--- src/rtl/exp_sigma_accumulator_if.sv ---
// exp_sigma_accumulator_if: generator write stream, result handshake and result bus
interface exp_sigma_accumulator_if #(
   parameter int DATA_W = 18,
   parameter int ADDR_W = 10,
   parameter int SUM_W = 28
);
   logic [DATA_W-1:0] iData;
   logic [ADDR_W-1:0] iAddr;
   logic iValid;
   logic iDone;
   logic iAck;
   logic [SUM_W-1:0] oSum;
   logic [DATA_W-1:0] oMax;
   logic [ADDR_W-1:0] oMaxAddr;
   logic [ADDR_W:0] oCount;
   logic oResultValid;
   logic oError;
   logic oBusy;
   modport master (
      output iData, iAddr, iValid, iDone, iAck,
      input oSum, oMax, oMaxAddr, oCount, oResultValid, oError, oBusy
   );
   modport slave (
      input iData, iAddr, iValid, iDone, iAck,
      output oSum, oMax, oMaxAddr, oCount, oResultValid, oError, oBusy
   );
endinterface

--- src/rtl/exp_sigma_accumulator.sv ---
// exp_sigma_accumulator: reduces one exp-sigma table pass to sum, max, max address and count
module exp_sigma_accumulator #(
   parameter int DATA_W = 18,
   parameter int ADDR_W = 10,
   parameter int DEPTH = 1024,
   parameter int SUM_W = 28
) (
   input logic CLK,
   input logic iRst_n,
   exp_sigma_accumulator_if.slave bus
);
   localparam logic [ADDR_W:0] FULL = (ADDR_W+1)'(DEPTH);
   typedef enum logic [1:0] {IDLE, ACCUM, HOLD} state_t;
   state_t state;
   logic take;
   logic [ADDR_W:0] countNext;
   // a sample is only absorbed while the pass still has room for it
   always_comb begin
      take = bus.iValid && (bus.oCount != FULL);
      countNext = bus.oCount + (ADDR_W+1)'(take);
   end
   assign bus.oBusy = (state == ACCUM);
   // pass sequencing and result registers
   always_ff @(posedge CLK) begin
      if (!iRst_n) begin
         state <= IDLE;
         bus.oSum <= '0;
         bus.oMax <= '0;
         bus.oMaxAddr <= '0;
         bus.oCount <= '0;
         bus.oResultValid <= 1'b0;
         bus.oError <= 1'b0;
      end else begin
         case (state)
            IDLE: begin
               if (bus.iValid) begin
                  if (bus.iAddr == '0) begin
                     state <= ACCUM;
                     bus.oSum <= SUM_W'(bus.iData);
                     bus.oMax <= bus.iData;
                     bus.oMaxAddr <= '0;
                     bus.oCount <= (ADDR_W+1)'(1);
                     bus.oError <= 1'b0;
                  end else begin
                     bus.oError <= 1'b1;
                  end
               end
            end
            ACCUM: begin
               if (take) begin
                  bus.oSum <= bus.oSum + SUM_W'(bus.iData);
                  bus.oCount <= countNext;
                  if (bus.iAddr != bus.oCount[ADDR_W-1:0]) bus.oError <= 1'b1;
                  if (bus.iData > bus.oMax) begin
                     bus.oMax <= bus.iData;
                     bus.oMaxAddr <= bus.iAddr;
                  end
               end else if (bus.iValid) begin
                  bus.oError <= 1'b1;
               end
               if (bus.iDone) begin
                  state <= HOLD;
                  bus.oResultValid <= 1'b1;
                  if (countNext != FULL) bus.oError <= 1'b1;
               end
            end
            HOLD: begin
               if (bus.iValid) bus.oError <= 1'b1;
               if (bus.iAck) begin
                  state <= IDLE;
                  bus.oResultValid <= 1'b0;
               end
            end
            default: state <= IDLE;
         endcase
      end
   end
endmodule

--- src/flat_wrapper.sv ---
// flat-port wrapper written by rule: the top's interface ports become plain ports
module exp_sigma_accumulator_flat 
#(
   parameter int DATA_W = 18,
   parameter int ADDR_W = 10,
   parameter int DEPTH = 1024,
   parameter int SUM_W = 28
)
  (CLK, iRst_n, bus_iData, bus_iAddr, bus_iValid, bus_iDone, bus_iAck, bus_oSum, bus_oMax, bus_oMaxAddr, bus_oCount, bus_oResultValid, bus_oError, bus_oBusy);
  exp_sigma_accumulator_if #(.DATA_W(DATA_W), .ADDR_W(ADDR_W), .SUM_W(SUM_W)) bus_i ();
  input logic CLK;
  input logic iRst_n;
  input wire logic [$bits(bus_i.iData)-1:0] bus_iData;
  input wire logic [$bits(bus_i.iAddr)-1:0] bus_iAddr;
  input wire logic [$bits(bus_i.iValid)-1:0] bus_iValid;
  input wire logic [$bits(bus_i.iDone)-1:0] bus_iDone;
  input wire logic [$bits(bus_i.iAck)-1:0] bus_iAck;
  output wire logic [$bits(bus_i.oSum)-1:0] bus_oSum;
  output wire logic [$bits(bus_i.oMax)-1:0] bus_oMax;
  output wire logic [$bits(bus_i.oMaxAddr)-1:0] bus_oMaxAddr;
  output wire logic [$bits(bus_i.oCount)-1:0] bus_oCount;
  output wire logic [$bits(bus_i.oResultValid)-1:0] bus_oResultValid;
  output wire logic [$bits(bus_i.oError)-1:0] bus_oError;
  output wire logic [$bits(bus_i.oBusy)-1:0] bus_oBusy;
  assign bus_i.iData = bus_iData;
  assign bus_i.iAddr = bus_iAddr;
  assign bus_i.iValid = bus_iValid;
  assign bus_i.iDone = bus_iDone;
  assign bus_i.iAck = bus_iAck;
  assign bus_oSum = bus_i.oSum;
  assign bus_oMax = bus_i.oMax;
  assign bus_oMaxAddr = bus_i.oMaxAddr;
  assign bus_oCount = bus_i.oCount;
  assign bus_oResultValid = bus_i.oResultValid;
  assign bus_oError = bus_i.oError;
  assign bus_oBusy = bus_i.oBusy;
  exp_sigma_accumulator #(.DATA_W(DATA_W), .ADDR_W(ADDR_W), .DEPTH(DEPTH), .SUM_W(SUM_W)) u_core (.CLK(CLK), .iRst_n(iRst_n), .bus(bus_i));
endmodule
--- config.mk ---
export PLATFORM = ihp-sg13g2
export DESIGN_NAME = exp_sigma_accumulator_flat
export DESIGN_NICKNAME = d
export VERILOG_FILES = /design/src/rtl/exp_sigma_accumulator_if.sv /design/src/rtl/exp_sigma_accumulator.sv /design/src/flat_wrapper.sv
export SDC_FILE = /design/constraint.sdc
export NUM_CORES = 1
export LEC_CHECK = 0
export ABC_AREA = 1
export BUFFER_PORTS_ARGS = -buffer_cell sg13g2_buf_2
export CAP_MARGIN = 40
export CORE_MARGIN = 30
export CORE_UTILIZATION = 40
export DETAILED_ROUTE_END_ITERATION = 10
export HOLD_SLACK_MARGIN = 0.02
export PLACE_DENSITY = 0.59
export SLEW_MARGIN = 25
export SYNTH_ARGS = -nofsm -noshare
export SYNTH_HDL_FRONTEND = slang
export SYNTH_SLANG_ARGS = --single-unit
--- constraint.sdc ---
create_clock -name CLK -period 3.51 [get_ports CLK]
set_input_delay 0.5265 -clock CLK [delete_from_list [all_inputs] [get_ports CLK]]
set_output_delay 0.5265 -clock CLK [all_outputs]
set_load 0.01 [all_outputs]
==> results.py, run 1 <==
metrics = {
    "layout": {
        "fillerInstances": 1269,
        "antenna-diode-count": 0,
        "layout-area-overhead-vs-synth_pct": 26.9,
        "design.final.nets": 869,
        "postLayoutCoreUtil": 0.512,
        "layout-drive-gt1-share": 0.165,
    },
    "detailed_routing": {
        "drt_drc_violations_left": 0,
        "detail-route-antenna-nets": 0,
        "post_drt_wl_per_cell_um": 25.0,
        "vias": 4774,
        "firstDrtPassIters": 4,
        "drt-vias-per-instance": 5.66,
        "detail_route.iter0.violations": 220,
        "drt_wl_total_um": 21100,
    },
    "yosys": {
        "yosys_register_bits": 71,
        "postSynthAreaPerCell_um2": 13.0,
        "synth_xor_xnor_area_share": 0.0365,
        "post_synth_inst_count": 640,
        "yosys_warnings": 1,
        "synth.cells.most_frequent": "sg13g2_inv_1, sg13g2_nand2_1, sg13g2_a21oi_1",
        "ys_dominant_reg_cell": "sg13g2_dfrbpq_1",
        "synth_compound_gate_area_share": 0.182,
        "netlist-cell-type-count": 30,
        "post_synth_main_area_contributors": "sg13g2_dfrbpq_1, sg13g2_a21oi_1, sg13g2_nand2_1",
        "synth_comb_area_leader": "simple AND/OR/NAND/NOR gates",
        "synth_top_cell_area_share": 0.417,
        "synth_seq_area_share": 0.417,
        "yosys.area_share.simple": 0.282,
        "synth_most_common_cell": "sg13g2_inv_1",
        "share_of_cell_area_taken_by_muxes_after_synthesis": 0,
        "netlist.top_cell.by_area": "sg13g2_dfrbpq_1",
        "synth_area_um2": 8350,
    },
    "clock_network": {
        "cts_root_buffer_type": "sg13g2_buf_8",
        "cts_made_buffers": 17,
        "cts_resized": 0,
        "postCtsHoldBufs": 0,
        "clk_transition_reported_paths_ps": 30,
        "clkLatencyLatePin_ps": 300,
        "cts_sink_count": 71,
        "cts-root-to-sink-buffers": 2,
        "tritoncts": "built",
        "cts_post_setup_buffers_inserted": 0,
        "cts-htree-levels": 4,
    },
    "critical_path": {
        "critPathKind": "in -> reg",
        "worst_r2r_path_cells": 24,
        "crit-reg2reg-capture": "u_core.bus.oSum[25]",
        "crit_path_start_kind": "input port",
        "path_common_cell": "sg13g2_nand2_2",
        "endpoint_kind": "flop",
        "cell_with_the_biggest_individual_delay_on_the_critical_path": "sg13g2_o21ai_1",
        "timing.critical_path.max_delay_family": "simple AND/OR/NAND/NOR gates",
        "critical_path_buf_inv_count": 1,
        "timing.critical_path.slowest_cell_delay_ps": 200,
        "r2r_start": "u_core.bus.oSum[0]",
        "r2r_setup_slack_ps": 970,
        "timing.critical_path.required_ps": 3690,
        "timing.critical_path.arrival_ps": 2760,
        "critical_path.max_fanout": 3,
    },
    "outcome": {
        "violated_checks": "max-fanout violations",
        "run_status": "finished, violations left",
    },
    "hold_path": {
        "holdCritPathClass": "reg -> reg",
        "holdPathEnd": "u_core.bus.oSum[24]",
        "hold_path_depth": 2,
        "hold_wc_startpoint": "u_core.bus.oSum[24]",
    },
    "power": {
        "power.net_switching_mw": 0.349,
        "cellPowerDensity_nw_per_um2": 204,
        "clock_power_share": 0.454,
        "total_leakage_power_nw": 673,
        "internal_mw": 1.81,
        "seqPwrFrac": 0.508,
        "sw_frac_of_total": 0.161,
        "worst_supply_voltage_drop_on_vdd_uv": 4750,
        "combinationalPowerShare": 0.039,
    },
    "timing": {
        "maxClockFrequency_mhz": 387,
        "layout_min_cycle_time_ps": 2590,
        "fanout_violations": 1,
        "rsz0062_at_grt": "no",
        "finalHoldViolations": 0,
        "period_share": 0.737,
        "max-slew-margin-rel": 0.874,
        "report.final.setup_viol": 0,
        "worst_clock_skew_ps": 4.70,
        "report.final.slew_viol_count": 0,
        "max_slew.worst_pin.slew_ps": 317,
        "timing.setup.tns_ps": 0,
    },
    "job": {
        "maxCapViolations": 0,
    },
    "global_route": {
        "grt_first_pass_wirelength_um": 32400,
        "grt_start_max_net_pins": 17,
        "groute.layer.metal4.usage": 0,
        "grt_overflow": 0,
        "global_route_usage_over_all_layers": 0.0678,
        "metal3_demand_to_capacity_share_in_global_routing": 0.110,
        "grt_antenna_before_repair": 0,
        "grt_util_metal2": 0.168,
        "first_global_vias": 4782,
        "grt-busiest-layer": "Metal2",
    },
    "placement": {
        "buffer_ports.inserted": 102,
        "finalWeightedCongestion": 0.555,
        "detailed_place_hpwl_um": 17500,
    },
    "floorplan": {
        "num_io_pins": 103,
        "die_height_um": 204,
        "row_count": 38,
        "initial_utilization": 0.404,
        "chipWidth_um": 204,
        "overall_die_area_um2": 41800,
        "fp.coreArea_um2": 20700,
        "number_of_well_tap_cells_placed": 0,
    },
}
==> cell usage in the layout (no fill, tap or decap), drive strengths merged <==
| cell type | n |
|---|---|
| and2 | 2 |
| a21o | 1 |
| nor4 | 8 |
| tiehi | 71 |
| nand3 | 29 |
| nor3 | 18 |
| a21oi | 79 |
| and3 | 2 |
| nor2b | 10 |
| nand4 | 6 |
| nand2b | 26 |
| xnor2 | 12 |
| o21ai | 44 |
| a22oi | 30 |
| nand2 | 102 |
| dfrbpq | 71 |
| a221oi | 4 |
| nand3b | 10 |
| buf | 149 |
| xor2 | 9 |
| and4 | 1 |
| nor2 | 61 |
| inv | 98 |
==> per-stage QoR <==
stage | setup slack, ps | area, um2 | hold slack [ps] | power [mW] | instances
floorplan | 1010 | 8860 | 300 | 1.16 | 710
global placement | 709 | 9800 | 294 | 1.19 | 817
detailed placement | 634 | 9800 | 298 | 1.19 | 817
CTS | 928 | 10600 | 305 | 2.18 | 843
global route | 654 | 10600 | 319 | 2.22 | 843
finish | 923 | 10600 | 305 | 2.16 | 843
==> kinds of logic after synthesis <==
kind of cell              count (synthesis)
AOI/OAI and AO/OA                       158
DFF                                      71
and+or+nand+nor                         275
other                                     1
xor gates and xnor gates                 21
buffers and inverters                   114
==> flip-flops by register name (all words and copies together), names as in the netlist <==
signal and count:
u_core.bus.oError 1, u_core.bus.oResultValid 1, u_core.bus.oCount 11, u_core.state 2, u_core.bus.oSum 28, u_core.bus.oMaxAddr 10, u_core.bus.oMax 18
==> cell type report <==
class                      count  area [um2]  share of cell area
multi-input combinational    454        4180               0.394
clock inverter                 9        49.0             0.00462
clock buffer                  17         749              0.0707
tie                           71         515              0.0486
inverter                      89         484              0.0457
sequential                    71        3480               0.328
timing repair buffer         132        1140               0.108
==> metal layers <==
layer,routed length [um],part of all wire
Metal2,11200,0.53
Metal4,374,0.018
Metal3,9510,0.45
Metal5,0,0
==> power groups by stage <==
| stage | clock network, mW | registers [mW] | logic [mW] |
|---|---|---|---|
| after CTS | 0.999 | 1.10 | 0.0824 |
| final | 0.981 | 1.10 | 0.0840 |
| after global placement | 0 | 1.11 | 0.0810 |
| after floorplan | 0 | 1.11 | 0.0484 |
| after detailed placement | 0 | 1.11 | 0.0820 |
| after global routing | 1.03 | 1.10 | 0.0941 |
==> how the worst max path moves through the flow <==
stage / to / slack (ps) / from / cells past startpoint
2_1_floorplan: u_core.bus.oSum[25] / 1010 / bus_iData[0] / 24
3_3_place_gp: u_core.bus.oSum[25] / 710 / bus_iData[0] / 25
3_5_place_dp: u_core.bus.oSum[25] / 630 / bus_iData[0] / 25
4_1_cts: u_core.bus.oSum[25] / 930 / bus_iData[0] / 25
5_1_grt: u_core.bus.oSum[25] / 650 / bus_iData[0] / 25
6_report: u_core.bus.oSum[25] / 920 / bus_iData[0] / 25
==> tightest hold or removal path, cell delays in order, from the launching register on <==
cell	delay, ps
sg13g2_dfrbpq_1	190
sg13g2_inv_1	40
sg13g2_a21oi_1	50
(Power assumes the default switching activity.)
==> run 2, diff against run 1 <==
Settings changed: ABC_AREA 1 to 0, PLACE_DENSITY 0.59 to 0.6.
Clock period 3.51 ns to 2.3 ns, I/O delays scaled along.
==> run 2 against run 1 <==
  * The flow still finishes with violations (max-fanout violations)
  * Non-clock buffer count is 25 higher
  * Routed wire length is 16% higher
  * Critical path depth is 15 lower
  * Sequential share of layout area is 2.9 points lower
  * Final cell count is 6.5% higher
  * Synthesized cell count is 12% higher
  * First-iteration DRC count is 38% higher
  * Final area is 9.8% higher
  * Flip-flop and latch count stayed put
  * Global-route usage is 0.091 points higher
==> results.py, run 2 <==
metrics = {
    "outcome": {
        "run_status": "finished, violations left",
        "violated_checks": "max-fanout violations",
    },
    "layout": {
        "layout_commonest_cell": "sg13g2_buf_2",
        "final_cell_mix": "sg13g2_buf_2, sg13g2_dfrbpq_1, sg13g2_tiehi, sg13g2_a21oi_1, sg13g2_nand2_1",
        "reg_top3": "u_core.bus.oSum (28), u_core.bus.oMax (18), u_core.bus.oCount (11)",
        "layout-area-overhead-vs-synth_pct": 17.9,
        "final_cells": 898,
        "largest_register_ffs": 28,
        "layout-drive-gt1-share": 0.151,
        "fillerInstances": 1548,
        "design.final.nets": 924,
        "antenna-diode-count": 0,
        "largest_register": "u_core.bus.oSum",
    },
    "power": {
        "power.net_switching_mw": 0.552,
        "clock_power_share": 0.455,
        "report.power.total_mw": 3.33,
        "seqPwrFrac": 0.504,
        "combinationalPowerShare": 0.041,
        "worst_supply_voltage_drop_on_vdd_uv": 15600,
        "sw_frac_of_total": 0.166,
        "internal_mw": 2.77,
        "cellPowerDensity_nw_per_um2": 286,
        "total_leakage_power_nw": 829,
    },
    "floorplan": {
        "chipWidth_um": 217,
        "number_of_well_tap_cells_placed": 0,
        "initial_utilization": 0.407,
        "row_count": 41,
        "die_height_um": 217,
        "num_io_pins": 103,
        "fp.coreArea_um2": 24300,
        "overall_die_area_um2": 47100,
    },
    "clock_network": {
        "clkLatencyLatePin_ps": 300,
        "cts_root_buffer_type": "sg13g2_buf_8",
        "postCtsHoldBufs": 0,
        "cts_sink_count": 71,
        "cts_resized": 0,
        "tritoncts": "built",
        "cts_made_buffers": 17,
        "cts_post_setup_buffers_inserted": 0,
        "cts-root-to-sink-buffers": 2,
        "cts-htree-levels": 4,
        "clk_transition_reported_paths_ps": 30,
    },
    "yosys": {
        "synth_area_um2": 9870,
        "synth_top_cell_area_share": 0.352,
        "ys_dominant_reg_cell": "sg13g2_dfrbpq_1",
        "yosys_register_bits": 71,
        "synth.cells.most_frequent": "sg13g2_dfrbpq_1, sg13g2_a21oi_1, sg13g2_nand2_1",
        "post_synth_inst_count": 715,
        "postSynthAreaPerCell_um2": 13.8,
        "netlist-cell-type-count": 38,
        "synth_seq_area_share": 0.352,
        "yosys_warnings": 1,
        "post_synth_main_area_contributors": "sg13g2_dfrbpq_1, sg13g2_a21oi_1, sg13g2_o21ai_1",
        "synth_most_common_cell": "sg13g2_dfrbpq_1",
        "netlist.top_cell.by_area": "sg13g2_dfrbpq_1",
    },
    "global_route": {
        "grt_overflow": 0,
        "grt_antenna_before_repair": 0,
        "grt_first_pass_wirelength_um": 37400,
        "first_global_vias": 5597,
        "grt_start_max_net_pins": 17,
        "global_route_usage_over_all_layers": 0.0687,
    },
    "detailed_routing": {
        "detail_route.iter0.violations": 303,
        "detail-route-antenna-nets": 0,
        "drt-vias-per-instance": 6.11,
        "drt_wl_total_um": 24500,
        "firstDrtPassIters": 4,
        "drt_drc_violations_left": 0,
        "vias": 5491,
        "post_drt_wl_per_cell_um": 27.3,
    },
    "timing": {
        "max-slew-margin-rel": 0.829,
        "rsz0062_at_grt": "no",
        "worst_clock_skew_ps": 4.77,
        "final_critical_path_setup_slack_ps": 290,
        "report.final.setup_viol": 0,
        "hold_slack_ps": 250,
        "period_share": 0.874,
        "layout_min_cycle_time_ps": 2010,
        "fanout_violations": 1,
        "maxClockFrequency_mhz": 498,
        "max_slew.worst_pin.slew_ps": 429,
        "timing.setup.tns_ps": 0,
        "report.final.slew_viol_count": 0,
        "finalHoldViolations": 0,
    },
    "placement": {
        "buffer_ports.inserted": 102,
        "pre_cts_slack_ps": 110,
        "place.detailed.instances": 872,
        "detailed_place_hpwl_um": 19700,
        "finalWeightedCongestion": 0.535,
    },
    "critical_path": {
        "crit_path_start_kind": "flop",
        "endpoint_kind": "flop",
        "timing.critical_path.required_ps": 2460,
        "critPathKind": "reg -> reg",
        "critical_path.max_fanout": 8,
        "timing.critical_path.arrival_ps": 2170,
    },
    "job": {
        "maxCapViolations": 0,
    },
    "hold_path": {
        "holdCritPathClass": "in -> reg",
    },
}
[run 2: final cells by class]
type                    count  area, um2  area share
inverters                  36        198      0.0170
clock inverters             9       49.0     0.00421
repair buffers            157       1330       0.114
flip-flops and latches     71       3480       0.299
tie cells                  71        515      0.0443
clock buffers              17        749      0.0644
multi-input cells         537       5320       0.457
[run 2: final timing paths]
path	slack, ps	depth (start not counted)	end	startpoint
setup / recovery	290	10	u_core.bus.oSum[22]	u_core.bus.oSum[3]
hold / removal	250	3	u_core.bus.oMaxAddr[2]	bus_iAddr[2]
setup reg to reg	290	10	u_core.bus.oSum[22]	u_core.bus.oSum[3]
hold reg to reg	300	2	u_core.bus.oMaxAddr[0]	u_core.bus.oMaxAddr[0]
[run 2: through the flow]
step / utilization / instance area, um2
5_1_grt: 0.480 / 11600
6_report: 0.480 / 11600
3_5_place_dp: 0.447 / 10800
2_1_floorplan: - / 10400
4_1_cts: 0.480 / 11600
3_3_place_gp: 0.447 / 10800
[run 2: logic make-up (layout without fill, tap and decap cells)]
| group | count (synthesis) | after routing | synth area share |
|---|---|---|---|
| AOI/OAI and AO/OA | 186 | 186 | 0.191 |
| xor gates and xnor gates | 36 | 36 | 0.0529 |
| buffers and inverters | 106 | 219 | 0.108 |
| DFF | 71 | 71 | 0.352 |
| muxes | 9 | 9 | 0.0165 |
| other | 1 | 71 | 0.000735 |
| and+or+nand+nor | 306 | 306 | 0.278 |
[run 2: critical path, cell delays in order, from the launching register on]
cell             delay (ps)
sg13g2_dfrbpq_1         230
sg13g2_a22oi_1          120
sg13g2_o21ai_1          150
sg13g2_a221oi_1         280
sg13g2_or3_1            200
sg13g2_a21oi_2           80
sg13g2_o21ai_1          360
sg13g2_buf_1            190
sg13g2_o21ai_1           80
sg13g2_nor2b_1           80
sg13g2_nor3_1           100
[run 2: metal layers]
layer / up-vias / wire (um) / track usage / part of all wire
Metal5: - / 0 / 0 / 0
Metal4: 0 / 966 / 0.00201 / 0.039
Metal3: 178 / 11000 / 0.112 / 0.45
Metal2: 2514 / 12600 / 0.167 / 0.51
Metal1: 2799 / - / - / -
[run 2: power groups by stage]
stage | clock network (mW) | registers, mW | logic [mW]
floorplan | 0 | 1.69 | 0.102
global placement | 0 | 1.69 | 0.130
detailed placement | 0 | 1.69 | 0.133
CTS | 1.54 | 1.67 | 0.134
global route | 1.60 | 1.67 | 0.152
finish | 1.51 | 1.67 | 0.137
==> run 3, diff against run 2 <==
Settings changed: RECOVER_POWER set to 25, REMOVE_ABC_BUFFERS set to 1.
==> run 3 against run 2 <==
  * The run still ends with max-fanout violations unresolved
  * Power about the same
  * First-iteration DRC count shrank 4.6%
  * Combinational power about the same
  * Final area shrank 0.45%
  * Critical path depth grew 1
  * Routed wire length is the same
  * Hold slack worse by 3.4 ps
  * Critical path type unchanged
  * Critical endpoint is now u_core.bus.oMax[5]
==> results.py, run 3 (synthesis gave the netlist of run 2 again) <==
metrics = {
    "timing": {
        "report.final.slew_viol_count": 0,
        "maxClockFrequency_mhz": 505,
        "fanout_violations": 1,
        "max_slew.worst_pin.slew_ps": 370,
        "max-slew-margin-rel": 0.852,
        "layout_min_cycle_time_ps": 1980,
        "period_share": 0.861,
        "hold_slack_ps": 247,
        "finalHoldViolations": 0,
        "worst_clock_skew_ps": 11.8,
        "report.final.setup_viol": 0,
        "timing.setup.tns_ps": 0,
        "rsz0062_at_grt": "no",
    },
    "global_route": {
        "grt_overflow": 0,
        "global_route_usage_over_all_layers": 0.0681,
        "grt_antenna_before_repair": 0,
        "first_global_vias": 5394,
        "grt_start_max_net_pins": 17,
        "grt_first_pass_wirelength_um": 36900,
    },
    "detailed_routing": {
        "detail_route.iter0.violations": 289,
        "post_drt_wl_per_cell_um": 27.4,
        "drt-vias-per-instance": 6.02,
        "drt_drc_violations_left": 0,
        "drt_wl_total_um": 24500,
        "firstDrtPassIters": 4,
        "detail-route-antenna-nets": 0,
        "vias": 5404,
    },
    "clock_network": {
        "clkLatencyLatePin_ps": 310,
        "postCtsHoldBufs": 0,
        "cts_made_buffers": 17,
        "cts-root-to-sink-buffers": 2,
        "cts-htree-levels": 4,
        "clk_transition_reported_paths_ps": 30,
        "cts_post_setup_buffers_inserted": 0,
        "tritoncts": "built",
        "cts_sink_count": 71,
        "cts_resized": 0,
        "cts_root_buffer_type": "sg13g2_buf_8",
    },
    "critical_path": {
        "cp_cell_sequence": "xor2_1, nor4_2, nand4_1, nor4_1, nor4_1, o21ai_1, a22oi_1, buf_1, buf_1, nand2b_1, a21oi_1",
        "timing.critical_path.slowest_cell_delay_ps": 260,
        "timing.critical_path.arrival_ps": 2160,
        "crit_path_start_kind": "flop",
        "timing.critical_path.required_ps": 2480,
        "r2r_setup_slack_ps": 320,
        "critical_path.max_fanout": 8,
        "cell_with_the_biggest_individual_delay_on_the_critical_path": "sg13g2_nand4_1",
        "endpoint_kind": "flop",
        "critPathKind": "reg -> reg",
        "critical_path_buf_inv_count": 2,
        "timing.critical_path.max_delay_family": "simple AND/OR/NAND/NOR gates",
    },
    "layout": {
        "postLayoutCoreUtil": 0.478,
        "multi_input_area_um2": 5320,
        "largest_register_ffs": 28,
        "register_area_um2": 3480,
        "largest_register": "u_core.bus.oSum",
        "fillerInstances": 1511,
        "reg_top3": "u_core.bus.oSum (28), u_core.bus.oMax (18), u_core.bus.oCount (11)",
        "final_cell_mix": "sg13g2_buf_1, sg13g2_buf_2, sg13g2_dfrbpq_1, sg13g2_tiehi, sg13g2_a21oi_1",
        "antenna-diode-count": 0,
        "design.final.nets": 923,
        "layout-area-overhead-vs-synth_pct": 17.3,
        "layout-drive-gt1-share": 0.117,
        "layout_commonest_cell": "sg13g2_buf_1",
    },
    "outcome": {
        "run_status": "finished, violations left",
        "violated_checks": "max-fanout violations",
    },
    "placement": {
        "detailed_place_hpwl_um": 19700,
        "finalWeightedCongestion": 0.537,
        "buffer_ports.inserted": 102,
    },
    "power": {
        "cellPowerDensity_nw_per_um2": 287,
        "total_leakage_power_nw": 835,
        "worst_supply_voltage_drop_on_vdd_uv": 5480,
    },
    "floorplan": {
        "row_count": 41,
        "fp.coreArea_um2": 24300,
        "initial_utilization": 0.407,
        "num_io_pins": 103,
        "overall_die_area_um2": 47100,
        "number_of_well_tap_cells_placed": 0,
        "chipWidth_um": 217,
        "die_height_um": 217,
    },
    "job": {
        "maxCapViolations": 0,
    },
    "hold_path": {
        "holdCritPathClass": "in -> reg",
    },
}
run 3: changes by cell type in the layout (fill, tap and decap cells not counted), sizes merged:
cell,previous run,this run
buf,174,173
run 3: cell type report:
type,count,area share
sequential,71,0.300
clock inverter,9,0.00423
inverter,36,0.0171
clock buffer,17,0.0647
multi-input combinational,537,0.459
tie,71,0.0445
timing repair buffer,156,0.110
run 3: power by group:
part / internal (mW) / switching, mW
combinational: 0.0469 / 0.0903
sequential: 1.67 / 0.00121
clock: 1.05 / 0.459
run 3: layer usage:
| metal | vias to the layer above | global-route usage | wire length, um |
|---|---|---|---|
| Metal1 | 2794 | - | - |
| Metal2 | 2454 | 0.165 | 12400 |
| Metal3 | 152 | 0.112 | 11200 |
| Metal4 | 4 | 0.000365 | 962 |
| Metal5 | - | 0 | 4 |
run 3: stage by stage:
stage / std cells / total power [mW] / setup WS, ps / cell area [um2]
after floorplan: 715 / 1.75 / -236 / 9510
after global placement: 871 / 1.82 / 136 / 10800
after detailed placement: 871 / 1.82 / 104 / 10800
after CTS: 897 / 3.35 / 337 / 11600
after global routing: 897 / 3.43 / 163 / 11600
final: 897 / 3.32 / 320 / 11600
run 3: final timing paths:
path	startpoint	end	depth (start not counted)
setup reg to reg	u_core.bus.oMax[12]	u_core.bus.oMax[5]	11
hold / removal	bus_iData[5]	u_core.bus.oMax[5]	3
hold reg to reg	u_core.bus.oMaxAddr[5]	u_core.bus.oMaxAddr[5]	2
setup / recovery	u_core.bus.oMax[12]	u_core.bus.oMax[5]	11
run 3: worst min-delay path: stages:
cell and delay, ps:
sg13g2_buf_2 80, sg13g2_nand2_1 40, sg13g2_a21oi_1 50
